## config.mk

```make
export PLATFORM = asap7
export DESIGN_NAME = prio_scan_encoder
export DESIGN_NICKNAME = d
export VERILOG_FILES = /design/src/rtl/prio_scan_encoder.sv
export SDC_FILE = /design/constraint.sdc
export NUM_CORES = 1
export LEC_CHECK = 0
export BUFFER_PORTS_ARGS = -buffer_cell BUFx2_ASAP7_75t_R
export CAP_MARGIN = 20
export CORE_MARGIN = 1
export CORE_UTILIZATION = 59
export CORNER = WC
export CTS_CLUSTER_DIAMETER = 50
export DETAILED_ROUTE_END_ITERATION = 10
export PLACE_DENSITY = 0.89
export SYNTH_ARGS = -nofsm -noshare
export SYNTH_HDL_FRONTEND = slang
export SYNTH_SLANG_ARGS = --single-unit
```

## constraint.sdc

```tcl
# times in ps, capacitances in fF
create_clock -name clk -period 1870 [get_ports clk]
set_clock_uncertainty 20 [all_clocks]
set_input_delay 561 -clock clk [delete_from_list [all_inputs] [get_ports clk]]
set_output_delay 561 -clock clk [all_outputs]
set_load 0.5 [all_outputs]
```

## src/rtl/prio_scan_encoder.sv

```systemverilog
// rtl/prio_scan_encoder.sv - sequential priority scan encoder over a valid/ready stream
//
// Captures an N-bit request vector and emits the index of every set bit,
// one per accepted transfer, lowest index first (fixed) or starting at a
// rotating pointer (round-robin).
//
// Ports:
//   clk          clock, all state on rising edge
//   rst_n        synchronous active-low reset
//   load_valid   request vector offered
//   load_ready   block can accept a vector (IDLE)
//   load_vec     request vector, bit i = request i
//   out_valid    out_idx holds a pending request index
//   out_ready    consumer accepts out_idx
//   out_idx      index of selected pending request
//   out_last     selected request is the only one pending
//   pending_cnt  number of set bits still pending
//   zero_load    one-cycle pulse after an all-zero vector was accepted
module prio_scan_encoder #(
   parameter int N           = 12,
   parameter int IDXW        = 4,
   parameter int CNTW        = 4,
   parameter int ROUND_ROBIN = 0
) (
   input  logic            clk,
   input  logic            rst_n,
   input  logic            load_valid,
   output logic            load_ready,
   input  logic [N-1:0]    load_vec,
   output logic            out_valid,
   input  logic            out_ready,
   output logic [IDXW-1:0] out_idx,
   output logic            out_last,
   output logic [CNTW-1:0] pending_cnt,
   output logic            zero_load
);

   typedef enum logic [0:0] {IDLE, SCAN} state_t;

   state_t          state;
   state_t          state_nxt;
   logic [N-1:0]    pending;
   logic [IDXW-1:0] rr_ptr;
   logic            zero_load_q;

   logic [IDXW-1:0] sel_lo;
   logic [IDXW-1:0] sel_rr;
   logic            has_rr;
   logic [IDXW-1:0] sel_idx;
   logic [N-1:0]    clr_mask;
   logic [CNTW-1:0] cnt;
   logic            accept;
   logic            xfer;

   // Scanning from the top down leaves the lowest qualifying index in each
   // candidate; the round-robin candidate only considers indices at or
   // above rr_ptr and falls back to the plain lowest index when none exist.
   always_comb begin
      sel_lo = '0;
      sel_rr = '0;
      has_rr = 1'b0;
      for (int i = N - 1; i >= 0; i--) begin
         if (pending[i]) begin
            sel_lo = IDXW'(i);
            if (IDXW'(i) >= rr_ptr) begin
               sel_rr = IDXW'(i);
               has_rr = 1'b1;
            end
         end
      end
      if (ROUND_ROBIN != 0 && has_rr) begin
         sel_idx = sel_rr;
      end else begin
         sel_idx = sel_lo;
      end
   end

   always_comb begin
      cnt      = '0;
      clr_mask = '0;
      for (int i = 0; i < N; i++) begin
         cnt         = cnt + CNTW'(pending[i]);
         clr_mask[i] = (sel_idx == IDXW'(i));
      end
   end

   // Next-state and handshake outputs
   always_comb begin
      state_nxt  = state;
      load_ready = 1'b0;
      out_valid  = 1'b0;
      case (state)
         IDLE: begin
            load_ready = 1'b1;
            if (load_valid && (load_vec != '0)) begin
               state_nxt = SCAN;
            end
         end
         SCAN: begin
            out_valid = (pending != '0);
            if (out_valid && out_ready && (cnt == CNTW'(1))) begin
               state_nxt = IDLE;
            end
         end
         default: state_nxt = IDLE;
      endcase
   end

   assign accept      = load_ready && load_valid;
   assign xfer        = out_valid && out_ready;
   assign out_idx     = sel_idx;
   assign out_last    = (cnt == CNTW'(1));
   assign pending_cnt = cnt;
   assign zero_load   = zero_load_q;

   always_ff @(posedge clk) begin
      if (!rst_n) begin
         state       <= IDLE;
         pending     <= '0;
         rr_ptr      <= '0;
         zero_load_q <= 1'b0;
      end else begin
         state       <= state_nxt;
         zero_load_q <= accept && (load_vec == '0);
         if (accept) begin
            pending <= load_vec;
         end else if (xfer) begin
            pending <= pending & ~clr_mask;
         end
         // rr_ptr persists across loads; only reset clears it
         if (ROUND_ROBIN != 0 && xfer) begin
            rr_ptr <= (sel_idx == IDXW'(N - 1)) ? '0 : sel_idx + IDXW'(1);
         end
      end
   end

endmodule

```

==> flow_metrics.py, run 1 <==
metrics = {
    "status": {
        "status": "completed",
    },
    "sta": {
        "fin_tns_setup_ps": 0,
        "setup_viol": 0,
        "finalHoldViolCount": 0,
        "hold_ws_ps": 135.9,
        "tightest_slew_ps": 144.7,
        "rsz0062_at_grt": "no",
        "clock.fmax_mhz": 658.8,
        "period_needed_ps": 1518,
        "slew_viol_final": 0,
        "fin_crit_sh": 0.8117,
        "max-slew-margin-rel": 0.5478,
    },
    "floorplan": {
        "start_util": 0.6165,
        "dieArea_um2": 53.67,
        "placementRows": 19,
        "coreArea_um2": 27.15,
        "io_pins": 28,
        "dieHeight_um": 7.326,
        "die_w_um": 7.326,
    },
    "global_routing": {
        "grt_overflow": 0,
        "grt_pass1_wl_um": 619,
        "grt_pass1_vias": 1459,
        "track_usage": 0.09196,
        "grt_max_degree": 21,
    },
    "critical_path": {
        "cp.required_ps": 1289,
        "critPathCaptureType": "output port",
        "path_class": "reg -> out",
        "crit_fanout": 7,
        "arrival_ps": 937,
        "startpoint_type": "register",
    },
    "synth": {
        "seq_area_frac_synth": 0.2439,
        "ys_top_cells_by_area": "DFFHQNx1, FAx1, AND3x1, INVx1, AO21x1",
        "netlist_area_um2": 16.74,
        "synth_most_common_cell": "INVx1",
        "synth_common_cells": "INVx1, AND3x1, AO21x1, DFFHQNx1, NAND2x1",
        "ys_async_sr_fraction": 0,
        "avgSynthCellArea_um2": 0.1108,
        "ys.flop_type": "DFFHQNx1",
        "syn_inst": 151,
        "synthDistinctLibCells": 23,
        "synth_area_leader_cell": "DFFHQNx1",
        "syn_nets": 175,
        "ys_warn_count": 1,
        "synth_top_area_frac": 0.2439,
        "ys_ff_latch": 14,
    },
    "route": {
        "drt-wirelength-per-cell_um": 1.752,
        "drc": 0,
        "ant_nets": 0,
        "vias": 1520,
        "dr_wl_m3_um": 192,
        "wl_m4_um": 53,
        "drt_iter0_markers": 27,
        "dr.pass1.iters": 2,
        "routed_wl_um": 375,
        "vias_per_cell": 7.103,
        "drt-m2-wl_um": 118,
    },
    "place": {
        "dpl.hpwl_um": 304.2,
        "gp_congestion": 0.5214,
        "placed_cell_area_um2": 19.26,
        "io_buffer_count": 27,
    },
    "cts": {
        "ctsHoldBuffers": 0,
        "ctsResizeCount": 0,
        "postCtsSetupBuffers": 0,
        "clock-sinks": 14,
        "numCtsBuffers": 3,
        "path_clk_slew_ps": 42,
        "clockRootBuffer": "BUFx2",
        "insertion_delay_ps": 64,
        "clock_path_buffers": 2,
        "cts_tree": "done",
        "h-tree-depth": 1,
    },
    "power": {
        "power_uw": 51.38,
        "p_per_area_mw_per_mm2": 2622,
        "p_leak_uw": 0.2133,
        "ir_drop_uv": 1719,
    },
    "finish": {
        "antenna_cells": 0,
        "layout-drive-gt1-share": 0.3011,
        "area_delta_synth_final_pct": 17.07,
        "layout.nets": 201,
        "post-route-util": 0.7218,
        "fin_area_um2": 19.60,
    },
    "job": {
        "maxCapViolations": 0,
    },
    "hold_path": {
        "hold_path_class": "reg -> reg",
    },
}
==> metrics by stage <==
step,instances,worst slack (ps)
final,214,352.1
after global routing,214,298.9
after CTS,214,344.7
after detailed placement,210,423.3
after global placement,210,466.3
after floorplan,151,529.2
==> metal layers <==
layer | part of all wire | GRT usage | up-vias
M2 | 0.31 | 0.1919 | 797
M1 | - | - | 559
M7 | 0 | 0 | -
M3 | 0.51 | 0.1990 | 147
M6 | 0 | 0 | 0
M5 | 0.029 | 0.02469 | 0
M4 | 0.14 | 0.03060 | 17
==> state kept, by name, summed over array words and instances, names as in the netlist <==
signal and flops:
pending 12, state 1, zero_load 1
==> worst max-delay path, stage by stage, from the launching register on <==
cell and delay (ps):
DFFHQNx1 117, INVx1 47, FAx1 111, FAx1 74, INVx1 28, FAx1 105
FAx1 150, OR2x2 61, FAx1 41, INVx1 36, FAx1 65, BUFx2 38
==> final cells by class <==
type                    count  area [µm²]
inverters                  29       1.268
clock buffers               4      0.3353
fillers                   157       7.552
repair buffers             27       1.968
well taps                  38       1.108
flip-flops and latches     14       4.082
multi-input cells         102       10.83
==> cells by family after synthesis <==
family                   synth area share
adder cells (fa/ha/maj)           0.09756
XOR/XNOR                          0.02003
AO/OA/AOI/OAI                      0.2326
flip-flops                         0.2439
buffers and inverters              0.1089
AND/OR/NAND/NOR                    0.2970
==> cells in the final DEF, fill, tap and decap left out, types with 3 or more instances in the layout <==
cell type,instances
FAx1,8
DFFHQNx1,14
NAND2x1,10
OA21x2,9
OR2x2,3
OR3x1,6
AND4x1,6
BUFx2,30
NOR2x1,3
INVx1,29
OA211x2,4
AND2x2,5
OAI21x1,3
OR5x1,5
AND3x1,15
AO21x1,14
AO32x1,8
==> path summary, 6_finish.rpt <==
kind	start	endpoint	slack, ps	cells past startpoint
min reg2reg	pending[0]	pending[5]	136	3
max reg2reg	pending[3]	state	967	11
min	pending[0]	pending[5]	136	3
max	pending[3]	pending_cnt[2]	352	11
==> where the power goes <==
group,total (µW),internal [µW],switching [µW]
Clock,4.42,2.04,2.37
Sequential,11.9,9.20,2.68
Combinational,35.0,18.0,16.9
Total,51.4,29.3,21.9
Power figures use the tool's default switching activity.
==> run 2, diff against run 1 <==
Settings changed: CORE_UTILIZATION 59 to 49, PLACE_DENSITY 0.89 to 0.8.
Clock period 1870 ps to 1361 ps, I/O delays scaled along.
==> run 2 against run 1 <==
Against the previous run:
- hold slack worse by 15 ps
- routed wire length rose by 1.1%
- worst setup slack worse by 310 ps
- die area grew 15%
- non-clock buffer count grew 5
- sequential share of layout area decreased by 0.50 points
- critical endpoint unchanged
- largest cell class unchanged
==> flow_metrics.py, run 2 (synthesized netlist as in run 1, its figures left out) <==
metrics = {
    "status": {
        "status": "completed",
    },
    "route": {
        "drc": 0,
        "vias_per_cell": 6.735,
        "drt-wirelength-per-cell_um": 1.700,
        "dr.pass1.iters": 4,
        "drt_iter0_markers": 33,
        "vias": 1502,
        "ant_nets": 0,
        "routed_wl_um": 379,
    },
    "hold_path": {
        "hold_end": "pending[3]",
        "holdCritStartpoint": "pending[3]",
        "hold_depth": 3,
        "hold_path_class": "reg -> reg",
    },
    "finish": {
        "regMostFlops": "pending",
        "largest_reg_flops": 12,
        "fin_area_um2": 20.08,
        "post-route-util": 0.6128,
        "layout-drive-gt1-share": 0.3204,
        "final_common_cell": "BUFx2",
        "final_cell_mix": "BUFx2, INVx1, AND3x1",
        "area_delta_synth_final_pct": 19.95,
        "layout.nets": 206,
        "fillers": 196,
        "antenna_cells": 0,
    },
    "floorplan": {
        "dieArea_um2": 61.53,
        "die_w_um": 7.844,
        "coreArea_um2": 32.76,
        "dieHeight_um": 7.844,
        "placementRows": 21,
        "start_util": 0.5109,
        "io_pins": 28,
    },
    "cts": {
        "numCtsBuffers": 3,
        "clockRootBuffer": "BUFx2",
        "clock-sinks": 14,
        "clock_path_buffers": 2,
        "cts_tree": "done",
        "ctsHoldBuffers": 0,
        "h-tree-depth": 1,
        "path_clk_slew_ps": 40,
        "ctsResizeCount": 0,
        "insertion_delay_ps": 63,
    },
    "power": {
        "switching_share": 0.4203,
        "power_uw": 70.67,
        "clkPwrFrac": 0.084,
        "p_leak_uw": 0.2195,
        "pwr-share-comb": 0.688,
        "p_per_area_mw_per_mm2": 3520,
        "seq_power_share": 0.228,
        "switchingPower_uw": 29.70,
        "p_int_uw": 40.75,
        "ir_drop_uv": 2482,
    },
    "job": {
        "maxCapViolations": 0,
    },
    "sta": {
        "finalHoldViolCount": 0,
        "slew_viol_final": 0,
        "fin_tns_setup_ps": 0,
        "fin_crit_sh": 0.9691,
        "period_needed_ps": 1319,
        "clock.fmax_mhz": 758.2,
        "setup_viol": 0,
        "max-slew-margin-rel": 0.5556,
        "tightest_slew_ps": 142.2,
    },
    "global_routing": {
        "grt_util_m2": 0.1673,
        "grt_max_degree": 21,
        "grt_use_m3": 0.1734,
        "grt_pass1_wl_um": 624,
        "grt.m4_usage": 0.02431,
        "grt_pass1_vias": 1407,
        "busiest_layer": "M3",
        "track_usage": 0.08053,
        "grt_overflow": 0,
    },
    "place": {
        "io_buffer_count": 27,
        "gp_congestion": 0.5001,
        "dpl.hpwl_um": 307.9,
        "placed_cell_area_um2": 19.38,
    },
    "critical_path": {
        "setup.worst_path.start": "pending[1]",
        "arrival_ps": 891,
        "path_class": "reg -> out",
        "rr_startpoint": "pending[1]",
        "startpoint_type": "register",
        "ff2ff_path_depth": 11,
        "crit_top_cell": "FAx1",
        "crit_fanout": 3,
        "critPathCaptureType": "output port",
        "crit_chain": "INVx1 > FAx1 > FAx1 > INVx1 > FAx1 > FAx1 > OR2x2 > FAx1 > INVx1 > FAx1 > BUFx2",
        "rr_endpoint": "state",
        "critPathSlowestCell": "FAx1",
        "reg2reg_slack_ps": 502,
        "cp.required_ps": 933,
        "max_stage_delay_ps": 126,
    },
}
run 2: cell types whose count changed in the layout (fill, tap and decap cells not counted), sizes merged:
cell / delta
BUF: +5
run 2: critical path: cells and delay by family, from the launching register on:
kind | cells | cell delay (ps)
simple gates | 1 | 60
flops | 1 | 98
fa+ha+maj | 6 | 524
buf+inv | 4 | 145
run 2: final cells by class:
| class | instances | area, µm² | area share |
|---|---|---|---|
| inverter | 29 | 1.268 | 0.06318 |
| multi-input combinational | 102 | 10.83 | 0.5396 |
| tap | 42 | 1.225 | 0.06100 |
| timing repair buffer | 32 | 2.333 | 0.1162 |
| clock buffer | 4 | 0.3353 | 0.01670 |
| sequential | 14 | 4.082 | 0.2033 |
run 2: timing repair:
action	CTS	global route
setup endpoints to repair	1	2
pin swaps	2	2
setup buffers	1	4
run 2: worst max path at each step:
stage                           to  slack (ps)  depth (start not counted)
floorplan           pending_cnt[2]         173                         10
global placement    pending_cnt[2]         111                         11
detailed placement  pending_cnt[2]          64                         11
CTS                 pending_cnt[2]           3                         11
global route        pending_cnt[2]          -3                         11
finish              pending_cnt[2]          42                         11
run 2: routing by layer:
metal	part of all wire	wire [µm]
M2	0.31	118
M3	0.52	198
M4	0.12	46
M5	0.040	15
M6	0	0
M7	0	0
run 2: power groups by stage:
stage	registers (µW)	clock network, µW	logic, µW
after floorplan	15.5	0	37.9
after global placement	16.6	0	46.9
after detailed placement	16.7	0	47.8
after CTS	16.3	5.96	48.6
after global routing	16.3	6.29	51.4
final	16.1	5.94	48.6
run 2: metrics by stage:
step           hold slack (ps)  cells  worst slack (ps)
2_1_floorplan            124.6    151             172.9
3_3_place_gp             137.4    214             110.7
3_5_place_dp             137.2    214             63.95
4_1_cts                  136.7    219             3.154
5_1_grt                  124.3    223            -2.580
6_report                 121.1    223             42.01
==> run 3, diff against run 2 <==
Settings changed: CORE_UTILIZATION 49 to 51, CTS_BUF_LIST set to BUFx4_ASAP7_75t_R, PLACE_DENSITY 0.8 to 0.82.
Clock period 1361 ps to 1200 ps, I/O delays scaled along.
==> run 3 against run 2 <==
Against the previous run:
- hold slack worse by 2.8 ps
- combinational power up 29%
- sequential cell count unchanged
- sequential power up 11%
- via count grew 2.1%
- cell area grew 4.2%
- first-iteration DRC count is 61% higher
- register-to-register slack lost 150 ps
- critical path depth is the same
- utilization increased by 7.1 points
- global-route usage grew 0.60 points
==> flow_metrics.py, run 3 (synthesized netlist as in run 1, its figures left out) <==
metrics = {
    "critical_path": {
        "max_stage_delay_ps": 115,
        "startpoint_type": "register",
        "crit_fanout": 2,
        "path_class": "reg -> out",
        "crit_chain": "INVx2 > FAx1 > FAx1 > INVx1 > FAx1 > FAx1 > OR2x2 > FAx1 > INVx1 > FAx1 > BUFx2",
        "arrival_ps": 817,
        "critPathSlowestCell": "FAx1",
        "critPathCaptureType": "output port",
        "crit_top_cell": "FAx1",
        "cp.required_ps": 820,
    },
    "sta": {
        "clock.fmax_mhz": 835.1,
        "finalHoldViolCount": 0,
        "period_needed_ps": 1197,
        "setup_viol": 0,
        "fin_crit_sh": 0.9979,
        "max-slew-margin-rel": 0.5549,
        "tightest_slew_ps": 142.4,
        "rsz0062_at_grt": "yes",
        "fin_tns_setup_ps": 0,
        "slew_viol_final": 0,
    },
    "place": {
        "io_buffer_count": 27,
        "gp_congestion": 0.5201,
        "dpl.hpwl_um": 322.8,
    },
    "finish": {
        "area_delta_synth_final_pct": 25.00,
        "antenna_cells": 0,
        "largest_reg_flops": 12,
        "layout.nets": 217,
        "final_common_cell": "BUFx2",
        "fillers": 178,
        "final_cell_mix": "BUFx2, INVx1, AND3x1",
        "layout-drive-gt1-share": 0.3750,
        "regMostFlops": "pending",
        "post-route-util": 0.6833,
    },
    "global_routing": {
        "grt_pass1_vias": 1523,
        "track_usage": 0.08656,
        "grt_pass1_wl_um": 650,
        "grt_max_degree": 21,
        "grt_overflow": 0,
    },
    "route": {
        "dr.pass1.iters": 4,
        "drt-wirelength-per-cell_um": 1.741,
        "drc": 0,
        "vias_per_cell": 6.608,
        "drt_iter0_markers": 53,
        "ant_nets": 0,
        "routed_wl_um": 404,
        "vias": 1533,
    },
    "cts": {
        "clock-sinks": 14,
        "numCtsBuffers": 3,
        "path_clk_slew_ps": 28,
        "ctsHoldBuffers": 0,
        "insertion_delay_ps": 71,
        "clock_path_buffers": 2,
        "h-tree-depth": 1,
        "cts_tree": "done",
        "clockRootBuffer": "BUFx4",
    },
    "power": {
        "ir_drop_uv": 3331,
        "p_per_area_mw_per_mm2": 4211,
        "p_leak_uw": 0.2398,
        "power_uw": 88.11,
    },
    "status": {
        "status": "completed",
    },
    "floorplan": {
        "placementRows": 20,
        "dieArea_um2": 59.72,
        "coreArea_um2": 30.62,
        "die_w_um": 7.728,
        "dieHeight_um": 7.728,
        "io_pins": 28,
        "start_util": 0.5467,
    },
    "hold_path": {
        "hold_path_class": "reg -> reg",
    },
    "job": {
        "maxCapViolations": 0,
    },
}
## run 3: worst paths after layout
check | to | slack [ps] | from | depth (start not counted)
worst max register to register | state | 354 | pending[0] | 13
worst min register to register | pending[1] | 118 | pending[1] | 3
worst min-delay path | pending[1] | 118 | pending[1] | 3
worst max-delay path | pending_cnt[2] | 3 | pending[0] | 11
## run 3: where the power goes
group / total, µW / switching [µW] / internal (µW)
Combinational: 62.9 / 29.2 / 33.5
Clock: 7.33 / 3.64 / 3.69
Sequential: 17.9 / 3.44 / 14.4
Total: 88.1 / 36.3 / 51.6
## run 3: area by class of cell
cell class	instances	area [µm²]	area share
Sequential cell	14	4.082	0.1951
Clock inverter	1	0.05832	0.002787
Inverter	29	1.312	0.06272
Clock buffer	3	0.3062	0.01463
Multi-Input combinational cell	102	10.83	0.5178
Tap cell	40	1.166	0.05575
Timing Repair Buffer	43	3.164	0.1512
## run 3: critical path, delay by kind of cell (launching register included)
kind,cells,cell delay [ps]
buffers and inverters,4,123
DFF,1,89
adders and majority gates,6,481
and+or+nand+nor,1,52
## run 3: per-stage QoR
stage / instances / instance area (µm²) / hold slack (ps) / worst slack, ps
global placement: 215 / 19.54 / 118.3 / 31.43
detailed placement: 215 / 19.54 / 122.8 / -9.476
global route: 232 / 20.92 / 125.2 / -39.28
CTS: 229 / 20.70 / 118.4 / -10.39
finish: 232 / 20.92 / 118.3 / 2.572
floorplan: 151 / 16.74 / 124.6 / 60.16
## run 3: what timing repair did
action / CTS / global route
resized for setup: 4 / 0
setup buffers: 10 / 3
pin swaps: 6 / 2
endpoints found under the setup margin: 4 / 3
## run 3: layer usage
metal,global-route usage,part of all wire,wire length (µm),up-vias
M1,-,-,-,589
M2,0.1716,0.32,130,799
M3,0.1858,0.52,209,123
M4,0.02873,0.11,45,22
M5,0.03505,0.047,19,0
M6,0,0,0,0
M7,0,0,0,-
